[src/rtl/sm_phase_decoder.sv]
// sm_phase_decoder
// Monitors the four one-hot wave-drive coil lines of a stepper motor and
// rebuilds the drive's phase, step events and direction. It keeps a wrapping
// position count and a saturating step-period measurement. It also reports
// coil patterns that are not legal, and phase jumps of two positions.
//
// Coil bit order inside this block: bit0=A1 (phase 0), bit1=B1 (phase 1),
// bit2=A2 (phase 2), bit3=B2 (phase 3). A forward step is phase+1 mod 4.
module sm_phase_decoder #(
    parameter int SYNC_STAGES   = 2,
    parameter int STABLE_CYCLES = 4,
    parameter int POS_W         = 16,
    parameter int PER_W         = 24
) (
    input  logic             CLK,
    input  logic             rstn,
    input  logic             A1,
    input  logic             B1,
    input  logic             A2,
    input  logic             B2,
    input  logic             pos_clr,
    output logic [1:0]       phase,
    output logic             phase_valid,
    output logic             step_pulse,
    output logic             dir,
    output logic [POS_W-1:0] pos,
    output logic [PER_W-1:0] period,
    output logic             err_skip,
    output logic             err_pattern
);

    // The stability counter only has to reach STABLE_CYCLES-1; keep it at
    // least one bit wide so that STABLE_CYCLES=1 still elaborates.
    localparam int SCNT_W = (STABLE_CYCLES > 1) ? $clog2(STABLE_CYCLES) : 1;
    localparam logic [SCNT_W-1:0] SCNT_MAX = SCNT_W'(STABLE_CYCLES - 1);
    localparam logic [PER_W-1:0]  PCNT_MAX = '1;

    logic [3:0]                   coil_raw;
    logic [SYNC_STAGES-1:0][3:0]  sync_q;
    logic [3:0]                   sync_out;

    logic [3:0]        cand;
    logic [SCNT_W-1:0] scnt;
    logic [3:0]        acc_pat;
    logic              accept;

    logic              pat_onehot;
    logic              pat_idle;
    logic [1:0]        new_idx;
    logic [1:0]        delta;
    logic              valid_acc;
    logic              do_fwd;
    logic              do_rev;
    logic              do_skip;
    logic              do_step;
    logic              bad_pat;

    logic [PER_W-1:0]  pcnt;

    assign coil_raw = {B2, A2, B1, A1};
    assign sync_out = sync_q[SYNC_STAGES-1];

    // Bring the asynchronous coil lines into the CLK domain through a plain
    // shift-register synchronizer.
    always_ff @(posedge CLK or negedge rstn) begin
        if (!rstn) begin
            sync_q <= '0;
        end else begin
            sync_q <= {sync_q[SYNC_STAGES-2:0], coil_raw};
        end
    end

    // A new pattern becomes the candidate and must then stay unchanged for
    // STABLE_CYCLES samples; the counter saturates so a long-held pattern
    // remains eligible, while acc_pat stops it being accepted twice.
    always_ff @(posedge CLK or negedge rstn) begin
        if (!rstn) begin
            cand    <= '0;
            scnt    <= '0;
            acc_pat <= '0;
        end else begin
            if (sync_out != cand) begin
                cand <= sync_out;
                scnt <= '0;
            end else if (scnt != SCNT_MAX) begin
                scnt <= scnt + SCNT_W'(1);
            end
            if (accept) begin
                acc_pat <= cand;
            end
        end
    end

    assign accept = (scnt == SCNT_MAX) && (cand != acc_pat);

    // Classify the candidate pattern and work out how far the phase moved
    // relative to the last valid phase.
    always_comb begin
        new_idx    = 2'd0;
        pat_onehot = 1'b0;
        case (cand)
            4'b0001: begin new_idx = 2'd0; pat_onehot = 1'b1; end
            4'b0010: begin new_idx = 2'd1; pat_onehot = 1'b1; end
            4'b0100: begin new_idx = 2'd2; pat_onehot = 1'b1; end
            4'b1000: begin new_idx = 2'd3; pat_onehot = 1'b1; end
            default: begin new_idx = 2'd0; pat_onehot = 1'b0; end
        endcase
        pat_idle  = (cand == 4'b0000);
        delta     = new_idx - phase;
        valid_acc = accept && pat_onehot;
        do_fwd    = valid_acc && phase_valid && (delta == 2'd1);
        do_rev    = valid_acc && phase_valid && (delta == 2'd3);
        do_skip   = valid_acc && phase_valid && (delta == 2'd2);
        do_step   = do_fwd || do_rev;
        bad_pat   = accept && !pat_onehot && !pat_idle;
    end

    // Register the decoded phase, the single-cycle event pulses, direction,
    // the position count (a clear request beats a simultaneous step) and the
    // period captured on each step.
    always_ff @(posedge CLK or negedge rstn) begin
        if (!rstn) begin
            phase       <= 2'd0;
            phase_valid <= 1'b0;
            step_pulse  <= 1'b0;
            dir         <= 1'b0;
            pos         <= '0;
            period      <= '0;
            err_skip    <= 1'b0;
            err_pattern <= 1'b0;
        end else begin
            step_pulse  <= do_step;
            err_skip    <= do_skip;
            err_pattern <= bad_pat;
            if (valid_acc) begin
                phase       <= new_idx;
                phase_valid <= 1'b1;
            end
            if (do_step) begin
                dir    <= do_fwd;
                period <= pcnt;
            end
            if (pos_clr) begin
                pos <= '0;
            end else if (do_fwd) begin
                pos <= pos + POS_W'(1);
            end else if (do_rev) begin
                pos <= pos - POS_W'(1);
            end
        end
    end

    // Free-running step-period counter: it restarts at 1 on every real step
    // (a skip is not a step) and sticks at all-ones when the motor stalls.
    always_ff @(posedge CLK or negedge rstn) begin
        if (!rstn) begin
            pcnt <= '0;
        end else if (do_step) begin
            pcnt <= PER_W'(1);
        end else if (pcnt != PCNT_MAX) begin
            pcnt <= pcnt + PER_W'(1);
        end
    end

endmodule

[config.mk]
export PLATFORM = asap7
export DESIGN_NAME = sm_phase_decoder
export DESIGN_NICKNAME = d
export VERILOG_FILES = /design/src/rtl/sm_phase_decoder.sv
export SDC_FILE = /design/constraint.sdc
export NUM_CORES = 1
export LEC_CHECK = 0
export ABC_CLOCK_PERIOD_IN_PS = 470
export BUFFER_PORTS_ARGS = -buffer_cell BUFx2_ASAP7_75t_R
export CORE_MARGIN = 1
export CORE_UTILIZATION = 39
export CORNER = BC
export CTS_CLUSTER_SIZE = 14
export DETAILED_ROUTE_END_ITERATION = 7
export SYNTH_ARGS = -nofsm -noshare
export SYNTH_HDL_FRONTEND = slang
export SYNTH_SLANG_ARGS = --single-unit
[constraint.sdc]
# times in ps, capacitances in fF
create_clock -name CLK -period 470 [get_ports CLK]
set_input_delay 70.5 -clock CLK [delete_from_list [all_inputs] [get_ports CLK]]
set_output_delay 70.5 -clock CLK [all_outputs]
set_load 0.5 [all_outputs]
[asap7_excerpts/config.mk]
# Excerpt of asap7/config.mk
# The design's config.mk overrides what is set with ?=.
export DONT_USE_CELLS          = *x1p*_ASAP7* *xp*_ASAP7*
export DONT_USE_CELLS          += SDF* ICG*
export IO_PLACER_H             ?= M4
export IO_PLACER_V             ?= M5
export PLACE_DENSITY ?= 0.60
export MIN_ROUTING_LAYER       ?= M2
export MIN_CLK_ROUTING_LAYER   ?= M4
export MAX_ROUTING_LAYER       ?= M7
[asap7_excerpts/tech.lef]
# Excerpt of asap7/lef/asap7_tech_1x_201209.lef
LAYER M2
  TYPE ROUTING ;
  DIRECTION HORIZONTAL ;
  WIDTH 0.018 ;
  PITCH 0.045 0.036 ;
END M2
LAYER M3
  TYPE ROUTING ;
  DIRECTION VERTICAL ;
  PITCH 0.036 ;
  WIDTH 0.018 ;
END M3
LAYER M4
  TYPE ROUTING ;
  DIRECTION HORIZONTAL ;
  PITCH 0.048 ;
  WIDTH 0.024 ;
END M4
LAYER M5
  TYPE ROUTING ;
  DIRECTION VERTICAL ;
  PITCH 0.048 ;
  WIDTH 0.024 ;
END M5
LAYER M6
  TYPE ROUTING ;
  DIRECTION HORIZONTAL ;
  PITCH 0.064 ;
  WIDTH 0.032 ;
END M6
LAYER M7
  TYPE ROUTING ;
  DIRECTION VERTICAL ;
  PITCH 0.064 ;
  WIDTH 0.032 ;
  TYPE ROUTING ;
  DIRECTION VERTICAL ;
END M7
# Excerpt of asap7/lef/asap7sc7p5t_28_R_1x_220121a.lef
SITE asap7sc7p5t
  CLASS CORE ;
  SIZE 0.054 BY 0.270 ;
END asap7sc7p5t
[asap7_excerpts/setRC.tcl]
# Excerpt of asap7/setRC.tcl
# kohm/um and fF/um, for estimates until the routed wires are extracted.
set_layer_rc -layer M2 -resistance 4.62311E-02 -capacitance 1.84542E-01
set_layer_rc -layer M3 -resistance 3.63251E-02 -capacitance 1.53955E-01
set_layer_rc -layer M4 -resistance 2.03083E-02 -capacitance 1.89434E-01
set_layer_rc -layer M5 -resistance 1.93005E-02 -capacitance 1.71593E-01
set_layer_rc -layer M6 -resistance 1.18619E-02 -capacitance 1.76146E-01
set_layer_rc -layer M7 -resistance 1.25311E-02 -capacitance 1.47030E-01
set_wire_rc -signal -resistance 3.23151E-02 -capacitance 1.73323E-01
set_wire_rc -clock -resistance 5.13971E-02 -capacitance 1.44549E-01
[asap7_excerpts/cells.lib]
/* An excerpt, not the whole library; the values are those that the flow read. Cells: for some kinds
   of gate, the type with the most instances after synthesis of the first run. It also covers part
   of the worst setup path after layout of the first run. Delay tables are given for some arcs of
   that path. Of an arc's conditions, only those that set its delay on the path are kept. The other
   tables are samples, cut to their first index points. All files have the units and conditions of
   the first. Everything else is left out. */
/* asap7/lib/NLDM/asap7sc7p5t_AO_RVT_FF_nldm_211120.lib.gz */
library (asap7sc7p5t_AO_RVT_FF_nldm_211120) {
  delay_model : table_lookup;
  capacitive_load_unit (1,ff);
  leakage_power_unit : "1pW";
  time_unit : "1ps";
  voltage_unit : "1V";
  nom_temperature : 0;
  nom_voltage : 0.77;
  operating_conditions (PVT_0P77V_0C) {
    process : 1;
    temperature : 0;
    voltage : 0.77;
  }
  lu_table_template (delay_template_7x7_x1) {
    variable_1 : input_net_transition;
    variable_2 : total_output_net_capacitance;
  }
  cell (AO21x1_ASAP7_75t_R) {
    area : 0.08748;
    pin (Y) {
      direction : output;
      function : "(A1 * A2) + (B)";
      max_capacitance : 46.08;
      timing () {
        related_pin : "B";
        timing_sense : positive_unate;
        timing_type : combinational;
        when : "(!A1 * A2)";
        cell_rise (delay_template_7x7_x1) {
          index_1 ("5, 10, 20, 40, 80, 160, 320");
          index_2 ("0.72, 1.44, 2.88, 5.76, 11.52, 23.04, 46.08");
          values ( \
            "10.343, 12.4777, 16.3956, 24.0208, 39.1377, 69.298, 129.574", \
            "11.8318, 13.9384, 17.8686, 25.4949, 40.6422, 70.8095, 131.094", \
            "13.9533, 16.1035, 20.0729, 27.7224, 42.8609, 73.0289, 133.312", \
            "16.7949, 18.9545, 22.9151, 30.5959, 45.7958, 75.9679, 136.258", \
            "20.3276, 22.5761, 26.5879, 34.2678, 49.4493, 79.7124, 140.036", \
            "24.4726, 26.9243, 31.0385, 38.7229, 53.9251, 84.197, 144.622", \
            "28.6874, 31.5124, 35.9731, 43.7917, 58.9716, 89.3005, 149.705" \
          );
        }
      }
    }
    pin (A1) {
      direction : input;
      capacitance : 0.620008;
    }
    pin (A2) {
      direction : input;
      capacitance : 0.634173;
    }
    pin (B) {
      direction : input;
      capacitance : 0.634463;
    }
  }
}
/* asap7/lib/NLDM/asap7sc7p5t_INVBUF_RVT_FF_nldm_220122.lib.gz */
library (asap7sc7p5t_INVBUF_RVT_FF_nldm_211120) {
  cell (INVx1_ASAP7_75t_R) {
    area : 0.04374;
    leakage_power () {
      value : 32.6162;
    }
    pin (Y) {
      direction : output;
      function : "!A";
      max_capacitance : 46.08;
    }
    pin (A) {
      direction : input;
      capacitance : 0.683716;
    }
  }
}
/* asap7/lib/NLDM/asap7sc7p5t_OA_RVT_FF_nldm_211120.lib.gz */
library (asap7sc7p5t_OA_RVT_FF_nldm_211120) {
  cell (OA21x2_ASAP7_75t_R) {
    area : 0.10206;
    leakage_power () {
      value : 118.393;
    }
    pin (Y) {
      direction : output;
      function : "(A1 * B) + (A2 * B)";
      max_capacitance : 92.16;
    }
    pin (A1) {
      direction : input;
      capacitance : 0.618357;
    }
    pin (A2) {
      direction : input;
      capacitance : 0.64849;
    }
    pin (B) {
      direction : input;
      capacitance : 0.636321;
    }
  }
}
/* asap7/lib/NLDM/asap7sc7p5t_SIMPLE_RVT_FF_nldm_211120.lib.gz */
library (asap7sc7p5t_SIMPLE_RVT_FF_nldm_250407) {
  lu_table_template (delay_template_7x7) {
    variable_1 : input_net_transition;
    variable_2 : total_output_net_capacitance;
  }
  power_lut_template (power_template_7x7) {
    variable_1 : input_transition_time;
    variable_2 : total_output_net_capacitance;
  }
  cell (AND3x1_ASAP7_75t_R) {
    area : 0.08748;
    cell_leakage_power : 64.4823;
    leakage_power () {
      value : 64.4823;
    }
    pin (Y) {
      direction : output;
      function : "(A * B * C)";
      max_capacitance : 46.08;
    }
    pin (A) {
      direction : input;
      capacitance : 0.653322;
    }
    pin (B) {
      direction : input;
      capacitance : 0.612447;
    }
    pin (C) {
      direction : input;
      capacitance : 0.645417;
    }
  }
  cell (NAND2x1_ASAP7_75t_R) {
    area : 0.08748;
    cell_leakage_power : 73.0228;
    leakage_power () {
      value : 73.0228;
    }
    pin (Y) {
      direction : output;
      function : "(!A) + (!B)";
      max_capacitance : 46.08;
      internal_power () {
        related_pin : "B";
        rise_power (power_template_7x7) {
          index_1 ("5, 10, 20");
          index_2 ("0.72, 1.44, 2.88");
          values ( \
            "0.258992, 0.283162, 0.305277", \
            "0.236216, 0.257186, 0.281577", \
            "0.228164, 0.240709, 0.257539" \
          );
        }
      }
    }
    pin (A) {
      direction : input;
      capacitance : 1.07898;
    }
    pin (B) {
      direction : input;
      capacitance : 1.08055;
    }
  }
  cell (XOR2x2_ASAP7_75t_R) {
    area : 0.16038;
    pin (Y) {
      direction : output;
      function : "(A * !B) + (!A * B)";
      max_capacitance : 92.16;
      timing () {
        related_pin : "B";
        timing_sense : non_unate;
        timing_type : combinational;
        cell_fall (delay_template_7x7) {
          index_1 ("5, 10, 20, 40, 80, 160, 320");
          index_2 ("1.44, 2.88, 5.76, 11.52, 23.04, 46.08, 92.16");
          values ( \
            "18.7684, 21.3454, 25.5791, 32.9361, 46.6419, 73.5055, 127.005", \
            "19.9638, 22.5394, 26.7768, 34.1398, 47.8468, 74.709, 128.215", \
            "22.293, 24.8665, 29.104, 36.4621, 50.1821, 77.0281, 130.538", \
            "26.215, 28.8467, 33.1533, 40.5727, 54.3173, 81.2004, 134.706", \
            "32.0822, 34.8474, 39.2838, 46.8419, 60.6801, 87.5854, 141.105", \
            "40.8643, 43.8479, 48.5042, 56.2633, 70.2208, 97.1453, 150.751", \
            "54.2014, 57.4921, 62.5937, 70.7328, 84.9856, 111.965, 165.488" \
          );
        }
      }
    }
    pin (A) {
      direction : input;
      capacitance : 0.995826;
    }
    pin (B) {
      direction : input;
      capacitance : 1.08174;
    }
  }
}
/* asap7/lib/NLDM/asap7sc7p5t_SEQ_RVT_FF_nldm_220123.lib */
library (asap7sc7p5t_SEQ_RVT_FF_nldm_220123) {
  lu_table_template (delay_template_7x7) {
    variable_1 : input_net_transition;
    variable_2 : total_output_net_capacitance;
  }
  power_lut_template (passive_power_template_7x1) {
    variable_1 : input_transition_time;
  }
  cell (DFFASRHQNx1_ASAP7_75t_R) {
    area : 0.37908;
    leakage_power () {
      value : 190.671;
    }
    pin (QN) {
      direction : output;
      function : "IQN";
      max_capacitance : 46.08;
      timing () {
        related_pin : "CLK";
        timing_sense : non_unate;
        timing_type : rising_edge;
        cell_rise (delay_template_7x7) {
          index_1 ("5, 10, 20, 40, 80, 160, 320");
          index_2 ("0.72, 1.44, 2.88, 5.76, 11.52, 23.04, 46.08");
          values ( \
            "36.9439, 40.4758, 46.3054, 55.9834, 72.4464, 103.23, 163.707", \
            "38.459, 42.001, 47.8334, 57.5094, 74.0094, 104.727, 165.441", \
            "41.1668, 44.7092, 50.5411, 60.2201, 76.7139, 107.432, 168.159", \
            "45.1073, 48.6359, 54.4694, 64.1477, 80.6348, 111.372, 172.001", \
            "50.24, 53.786, 59.6159, 69.2883, 85.7843, 116.456, 177.253", \
            "56.9003, 60.432, 66.263, 75.9417, 92.3965, 123.158, 183.723", \
            "64.9872, 68.507, 74.3301, 83.9773, 100.474, 131.281, 191.669" \
          );
        }
      }
    }
    pin (CLK) {
      direction : input;
      capacitance : 0.503152;
      internal_power () {
        when : "(!D * !RESETN * !SETN * !QN)";
        rise_power (passive_power_template_7x1) {
          index_1 ("5, 10");
          values ( \
            "0.3345, 0.32966" \
          );
        }
      }
    }
    pin (D) {
      direction : input;
      capacitance : 0.623429;
    }
    pin (RESETN) {
      direction : input;
      capacitance : 0.802909;
    }
    pin (SETN) {
      direction : input;
      capacitance : 1.16446;
    }
    ff (IQN,IQNN) {
      clear : "!SETN";
      clocked_on : "CLK";
      next_state : "!D";
      preset : "!RESETN";
    }
  }
}
* Use of the excerpt's cells after synthesis of the first run *
instances and area
  cell type                      count  area (sq um)
  DFFASRHQNx1                    89     33.738
  INVx1                          74     3.237
  NAND2x1                        43     3.762
  OA21x2                         36     3.674
  AND3x1                         33     2.887
  AO21x1                         16     1.400
  XOR2x2                         8      1.283
  types not in the excerpt (34)  202    22.307
  total                          501    72.288

* Slew, load and delay along the final worst setup path of the first run *
Loads are pin plus wire capacitance. Wire resistance can move a delay away from a plain table lookup.

start of the path
  kind = reg-to-reg
  launch clock arrival = 48.1 ps

arc by arc
  cell type    arc        transitions   wire delay to the input (ps)  input slew (ps)  fanout  load capacitance (fF)  cell delay (ps)  output arrival (ps)
  DFFASRHQNx1  CLK -> QN  rise -> rise  0.0                           20.0             10      8.66                   67.8             115.9
  XOR2x2       B -> Y     rise -> fall  1.6                           63.3             1       1.06                   28.9             146.4
  OR4x2        B -> Y     fall -> fall  0.1                           8.6              5       5.14                   37.7             184.3
  AND2x2       B -> Y     fall -> fall  0.5                           22.6             4       3.78                   22.8             207.5
  AND2x4       A -> Y     fall -> fall  0.3                           13.8             8       7.59                   20.3             228.0
  NAND2x2      A -> Y     fall -> rise  0.5                           13.8             13      11.63                  23.4             252.0
  INVx2        A -> Y     rise -> fall  1.6                           42.7             2       2.52                   11.8             265.3
  FAx1         CI -> CON  fall -> rise  0.2                           15.3             3       2.71                   27.1             292.6
  INVx1        A -> Y     rise -> fall  0.2                           53.8             3       2.13                   17.2             310.0
  OR5x1        E -> Y     fall -> fall  0.2                           22.6             1       0.67                   33.9             344.1
  AND3x2       C -> Y     fall -> fall  0.0                           11.4             5       5.33                   20.3             364.4
  AOI211x1     C -> Y     fall -> rise  0.5                           16.9             6       6.08                   32.2             397.1
  AND5x1       C -> Y     rise -> rise  0.5                           60.2             1       0.74                   35.4             433.0
  AO221x1      C -> Y     rise -> rise  0.1                           13.1             1       0.74                   16.0             449.0
  AO21x1       B -> Y     rise -> rise  0.1                           10.6             1       0.73                   12.0             461.1

at the end point
  arrival time = 461.1 ps
  data required time = 505.8 ps
  setup slack = 44.7 ps

==> key figures, run 1 <==
Run status
  • Status: finished clean

Drt
  • Post-route ant nets: 0
  • Drt pass-1 iters: 2
  • Residual DRC: 0
  • Post-Route WL: 1297 µm
  • Vias/cell: 6.552
  • Drt initial violations: 125
  • Drt wl/cell: 1.755 µm
  • Vias: 4,842

Synthesis
  • XOR/XNOR Fraction of Synth Area: 0.06515
  • Post-synth cell types: 41
  • Sequential area share after synthesis: 0.4667
  • Adder-cell share of the synthesized area: 0.002824
  • Avg Cell Area, Syn: 0.1443 µm²
  • Compound-gate portion of the synthesized area: 0.1408
  • Synth Cell Area: 72.29 µm²
  • Yosys reg bits: 89
  • Simple-gate share of the synthesized area: 0.2485
  • Combinational family with the most area after synthesis: simple AND/OR/NAND/NOR gates
  • Ys Warns: 1
  • Cells after Synth: 501

Clocking
  • CTS tree: done
  • Worst-path clk slew: 20 ps
  • Setup Fix Bufs, Post-CTS: 0
  • Worst skew pair latency: 49 ps
  • H-tree depth: 3
  • Cts-stage hold buffer count: 0
  • CTS resizes: 0
  • CTS buffer count: 9
  • CTS Sinks: 89
  • Clock Path Buffers: 2
  • Root Buffer: BUFx4

STA
  • Fin Clk Skew: 3.091 ps
  • Post-route worst setup slack: 44.70 ps
  • Relative slew slack: 0.3093
  • Maximum clock rate: 2.351 GHz
  • Post-route setup TNS: 0 ps
  • Worst-margin pin slew: 221.0 ps
  • Setup Viol. Count Final: 0
  • Max-slew violation count: 0
  • Final hold vios: 0
  • RSZ-0062 raised after global routing: no
  • Post-route minimum period: 425.3 ps
  • Final period util: 0.9049

Floorplanning
  • Die X: 15.61 µm
  • Starting Density: 0.3951
  • Full die area: 243.8 µm²
  • I/O pin count: 54
  • Die extent in y: 15.61 µm
  • Placeable Area: 183.0 µm²
  • Rows: 50

Cells and area
  • Diode count: 0
  • Layout Area Growth over Synthesis: 15.37%
  • Share of cells above drive strength 1: 0.2973
  • Post-layout nets: 642
  • Finished Cell Area: 83.40 µm²
  • Commonest cells after routing, fill and taps aside: DFFASRHQNx1 (89), TIEHIx1 (89), INVx1 (74)

Power and ir drop
  • Leak: 44.45 nW
  • Pwr dens: 4701 nW/µm²
  • Peak VDD IR: 2433 µV

Flow run
  • Max_cap viols: 0

Setup path
  • Critical Path RT: 506 ps
  • Crit Path Category: flip-flop to flip-flop
  • Setup crit end kind: flip-flop
  • Arrival @ worst endpoint: 461 ps
  • Worst setup SP type: flip-flop
  • Critical path peak fanout: 13

Worst hold path
  • Worst Hold Class: input pin to flip-flop

Placed design
  • DP Area: 81.52 µm²
  • Port buffer count: 53
  • DP HPWL: 919.9 µm
  • Gpl congestion: 0.5491
  • Setup WS pre-CTS: 51.57 ps

Global routing
  • First-pass GRT wire length: 2115 µm
  • Gr usage total: 0.06580
  • Largest net degree at the start of global routing: 65
  • Gr ovfl total: 0
  • Vias in the first global route: 4,468
## routing by layer
| layer | global-route usage | up-vias | wire length (µm) |
|---|---|---|---|
| M1 | - | 1845 | - |
| M2 | 0.1462 | 2737 | 516 |
| M3 | 0.1353 | 219 | 654 |
| M4 | 0.01739 | 41 | 85 |
| M6 | 0 | 0 | 0 |
| M7 | 0 | - | 0 |
| M5 | 0.02243 | 0 | 41 |
## cell families after synthesis
family | Yosys count
xor+xnor | 29
simple gates | 189
buf+inv | 103
flops | 89
fa+ha+maj | 1
other cells | 1
compound gates | 89
## registers in the layout, indices dropped and copies added, names as in the netlist
register / cells
phase_valid: 1
sync_q: 4
scnt: 2
err_skip: 1
pos: 16
dir: 1
acc_pat: 4
pcnt: 24
phase: 2
sync_out: 4
cand: 4
err_pattern: 1
step_pulse: 1
period: 24
## worst max-delay path: stages, from the launching register on
cell and delay (ps):
DFFASRHQNx1 68, XOR2x2 29, OR4x2 38, AND2x2 23, AND2x4 20, NAND2x2 23
INVx2 12, FAx1 27, INVx1 17, OR5x1 34, AND3x2 20, AOI211x1 32
AND5x1 35, AO221x1 16, AO21x1 12
## worst paths after layout
path / from / to / slack [ps] / cells after the start
worst max-delay path: cand[1] / pos[14] / 45 / 14
worst min-delay path: B1 / sync_q[1] / 18 / 1
worst max register to register: cand[1] / pos[14] / 45 / 14
worst min register to register: sync_q[0] / sync_out[0] / 31 / 1
max in group asynchronous: rstn / period[9] / 310 / 2
min in group asynchronous: rstn / pos[12] / 60 / 1
## synthesized netlist by cell type (all sizes together)
| library cell | n | share of area |
|---|---|---|
| TIEHI | 1 | 0.00061 |
| AND2 | 25 | 0.031 |
| OR5 | 7 | 0.011 |
| OA31 | 1 | 0.0030 |
| OA211 | 6 | 0.0097 |
| AO221 | 1 | 0.0020 |
| OR3 | 23 | 0.028 |
| AOI21 | 6 | 0.0097 |
| OAI21 | 10 | 0.016 |
| AND3 | 34 | 0.041 |
| NOR2 | 5 | 0.0061 |
| AO31 | 2 | 0.0065 |
| AOI221 | 1 | 0.0028 |
| AO32 | 4 | 0.0065 |
| INV | 76 | 0.046 |
| OA21 | 36 | 0.051 |
| AO211 | 1 | 0.0032 |
| XOR2 | 11 | 0.025 |
| DFFASRHQN | 89 | 0.47 |
| AOI211 | 4 | 0.0097 |
| NAND2 | 45 | 0.056 |
| BUF | 27 | 0.029 |
| FA | 1 | 0.0028 |
| NAND3 | 3 | 0.0067 |
| OR2 | 9 | 0.011 |
| NOR3 | 3 | 0.0067 |
| AND4 | 7 | 0.0099 |
| OR4 | 24 | 0.034 |
| XNOR2 | 18 | 0.040 |
| AO21 | 17 | 0.021 |
| AND5 | 4 | 0.0065 |
## where the power goes
part           total [mW]  switching [mW]  internal [mW]
registers           0.171         0.00286          0.168
logic              0.0314          0.0210         0.0104
clock network       0.189           0.104         0.0856
## cell type report
class,instances,area (µm²)
Clock buffer,12,1.502
Sequential cell,89,33.74
Tap cell,100,2.916
Multi-Input combinational cell,308,33.05
Tie cell,89,3.893
Timing Repair Buffer,61,4.564
Clock inverter,4,0.3791
Fill cell,986,99.58
Inverter,76,3.353
## per-stage QoR
step,utilization,hold WS (ps),std cells,power (mW)
2_1_floorplan,-,30.83,589,0.1994
3_5_place_dp,0.4455,31.40,723,0.2081
4_1_cts,0.4558,16.26,739,0.3954
5_1_grt,0.4558,14.09,739,0.4068
6_report,0.4558,18.11,739,0.3921
3_3_place_gp,0.4455,30.97,723,0.2077
Power figures use the tool's default switching activity.
==> run 2: changes to the inputs <==
--- a/config.mk
+++ b/config.mk
@@ -8,7 +8,7 @@
 export ABC_CLOCK_PERIOD_IN_PS = 470
 export BUFFER_PORTS_ARGS = -buffer_cell BUFx2_ASAP7_75t_R
 export CORE_MARGIN = 1
-export CORE_UTILIZATION = 39
+export CORE_UTILIZATION = 30
 export CORNER = BC
 export CTS_CLUSTER_SIZE = 14
 export DETAILED_ROUTE_END_ITERATION = 7
==> key figures, run 2 (same netlist as run 1, synthesis figures left out) <==
Run status
  • Status: finished clean

Setup path
  • Worst setup SP type: flip-flop
  • Critical Path RT: 506 ps
  • Arrival @ worst endpoint: 459 ps
  • Crit Path Category: flip-flop to flip-flop
  • Setup crit end kind: flip-flop
  • Critical path peak fanout: 13

Cells and area
  • Storage cell area: 33.74 µm²
  • Share of cells above drive strength 1: 0.2973
  • Fillers: 1,203
  • Diode count: 0
  • Commonest cells after routing, fill and taps aside: DFFASRHQNx1 (89), TIEHIx1 (89), INVx1 (74)
  • Layout Area Growth over Synthesis: 16.18%
  • Finished Cell Area: 83.98 µm²
  • Post-layout nets: 642
  • Multi-input gate area: 33.05 µm²
  • Biggest regs: pcnt x24, period x24, pos x16
  • Post-layout util: 0.3533
  • Fin cells: 753

Floorplanning
  • Placeable Area: 237.7 µm²
  • Full die area: 307.0 µm²
  • Starting Density: 0.3041
  • I/O pin count: 54
  • Die X: 17.52 µm
  • Rows: 57
  • Die extent in y: 17.52 µm

Placed design
  • Port buffer count: 53
  • Placed Instances: 737
  • Gpl congestion: 0.5476
  • DP Area: 81.93 µm²
  • DP HPWL: 942.3 µm

STA
  • Final period util: 0.8996
  • Worst-margin pin slew: 194.5 ps
  • Post-route setup TNS: 0 ps
  • RSZ-0062 raised after global routing: no
  • Maximum clock rate: 2.365 GHz
  • Max-slew violation count: 0
  • Setup Viol. Count Final: 0
  • Post-route minimum period: 422.8 ps
  • Final hold vios: 0
  • Fin Clk Skew: 5.560 ps
  • Relative slew slack: 0.3923

Clocking
  • Setup Fix Bufs, Post-CTS: 0
  • CTS Sinks: 89
  • Cts-stage hold buffer count: 0
  • CTS resizes: 0
  • Worst skew pair latency: 52 ps
  • CTS tree: done
  • H-tree depth: 3
  • CTS buffer count: 9
  • Clock Path Buffers: 2
  • Root Buffer: BUFx4
  • Worst-path clk slew: 23 ps

Drt
  • Wire length on M3: 627 µm
  • Drt wl/cell: 1.752 µm
  • Vias: 4,785
  • Drt initial violations: 99
  • Residual DRC: 0
  • Wire length on M4: 94 µm
  • Post-route ant nets: 0
  • Post-Route WL: 1319 µm
  • M2 wire length: 557 µm
  • Drt pass-1 iters: 4
  • Vias/cell: 6.355

Global routing
  • Vias in the first global route: 4,435
  • Largest net degree at the start of global routing: 57
  • Gr ovfl total: 0
  • First-pass GRT wire length: 2166 µm
  • Gr usage total: 0.05429

Worst hold path
  • Worst Hold Class: input pin to flip-flop

Power and ir drop
  • Peak VDD IR: 1682 µV
  • Pwr dens: 4471 nW/µm²
  • Leak: 44.20 nW
  • Total power: 0.3755 mW

Flow run
  • Max_cap viols: 0
## run 2: changes by cell type in the layout (fill, tap and decap cells not counted)
cell / change
BUFx12: -1
BUFx8: -2
CKINVDCx5p33: +1
CKINVDCx6p67: +1
INVx4: +1
## run 2: worst paths after layout
| path | from | depth (start not counted) | slack, ps | end |
|---|---|---|---|---|
| worst max-delay path | cand[1] | 15 | 47 | pos[14] |
| worst min-delay path | B2 | 1 | 17 | sync_q[3] |
| worst max register to register | cand[1] | 15 | 47 | pos[14] |
| worst min register to register | sync_q[3] | 1 | 31 | sync_out[3] |
| max in group asynchronous | rstn | 2 | 313 | pos[15] |
| min in group asynchronous | rstn | 1 | 56 | period[6] |
## run 2: power by group
part / leakage [nW] / internal, mW / switching [mW]
combinational: 33.8 / 0.0103 / 0.0213
sequential: 9.18 / 0.168 / 0.00245
clock: 1.25 / 0.0587 / 0.114
total: 44.2 / 0.237 / 0.138
## run 2: layout make-up
| class | count | share of cell area |
|---|---|---|
| clock buffer | 9 | 0.01094 |
| multi-input combinational | 308 | 0.3936 |
| clock inverter | 7 | 0.01354 |
| tie | 89 | 0.04635 |
| timing repair buffer | 61 | 0.05434 |
| tap | 114 | 0.03958 |
| inverter | 76 | 0.03993 |
| sequential | 89 | 0.4017 |
## run 2: critical path, cell delays in order (launching register included)
cell	delay [ps]
DFFASRHQNx1	65
BUFx3	25
AND2x2	22
OAI21x1	10
AO32x1	27
AO211x2	27
NAND2x2	26
INVx2	12
FAx1	27
INVx1	17
OR5x1	34
AND3x2	20
AOI211x1	32
AND5x1	35
AO221x1	16
AO21x1	12
## run 2: routing by layer
| layer | part of all wire | vias up | track usage |
|---|---|---|---|
| M7 | 0 | - | 0 |
| M6 | 0 | 0 | 0 |
| M5 | 0.030 | 0 | 0.01832 |
| M4 | 0.071 | 42 | 0.01591 |
| M3 | 0.48 | 212 | 0.1022 |
| M2 | 0.42 | 2687 | 0.1309 |
| M1 | - | 1844 | - |
## run 2: stage by stage
stage | hold WS [ps] | setup slack [ps]
2_1_floorplan | 30.83 | 65.27
4_1_cts | 14.98 | 49.72
6_report | 16.71 | 47.19
3_3_place_gp | 30.90 | 58.94
5_1_grt | 12.46 | 32.15
3_5_place_dp | 31.10 | 53.56
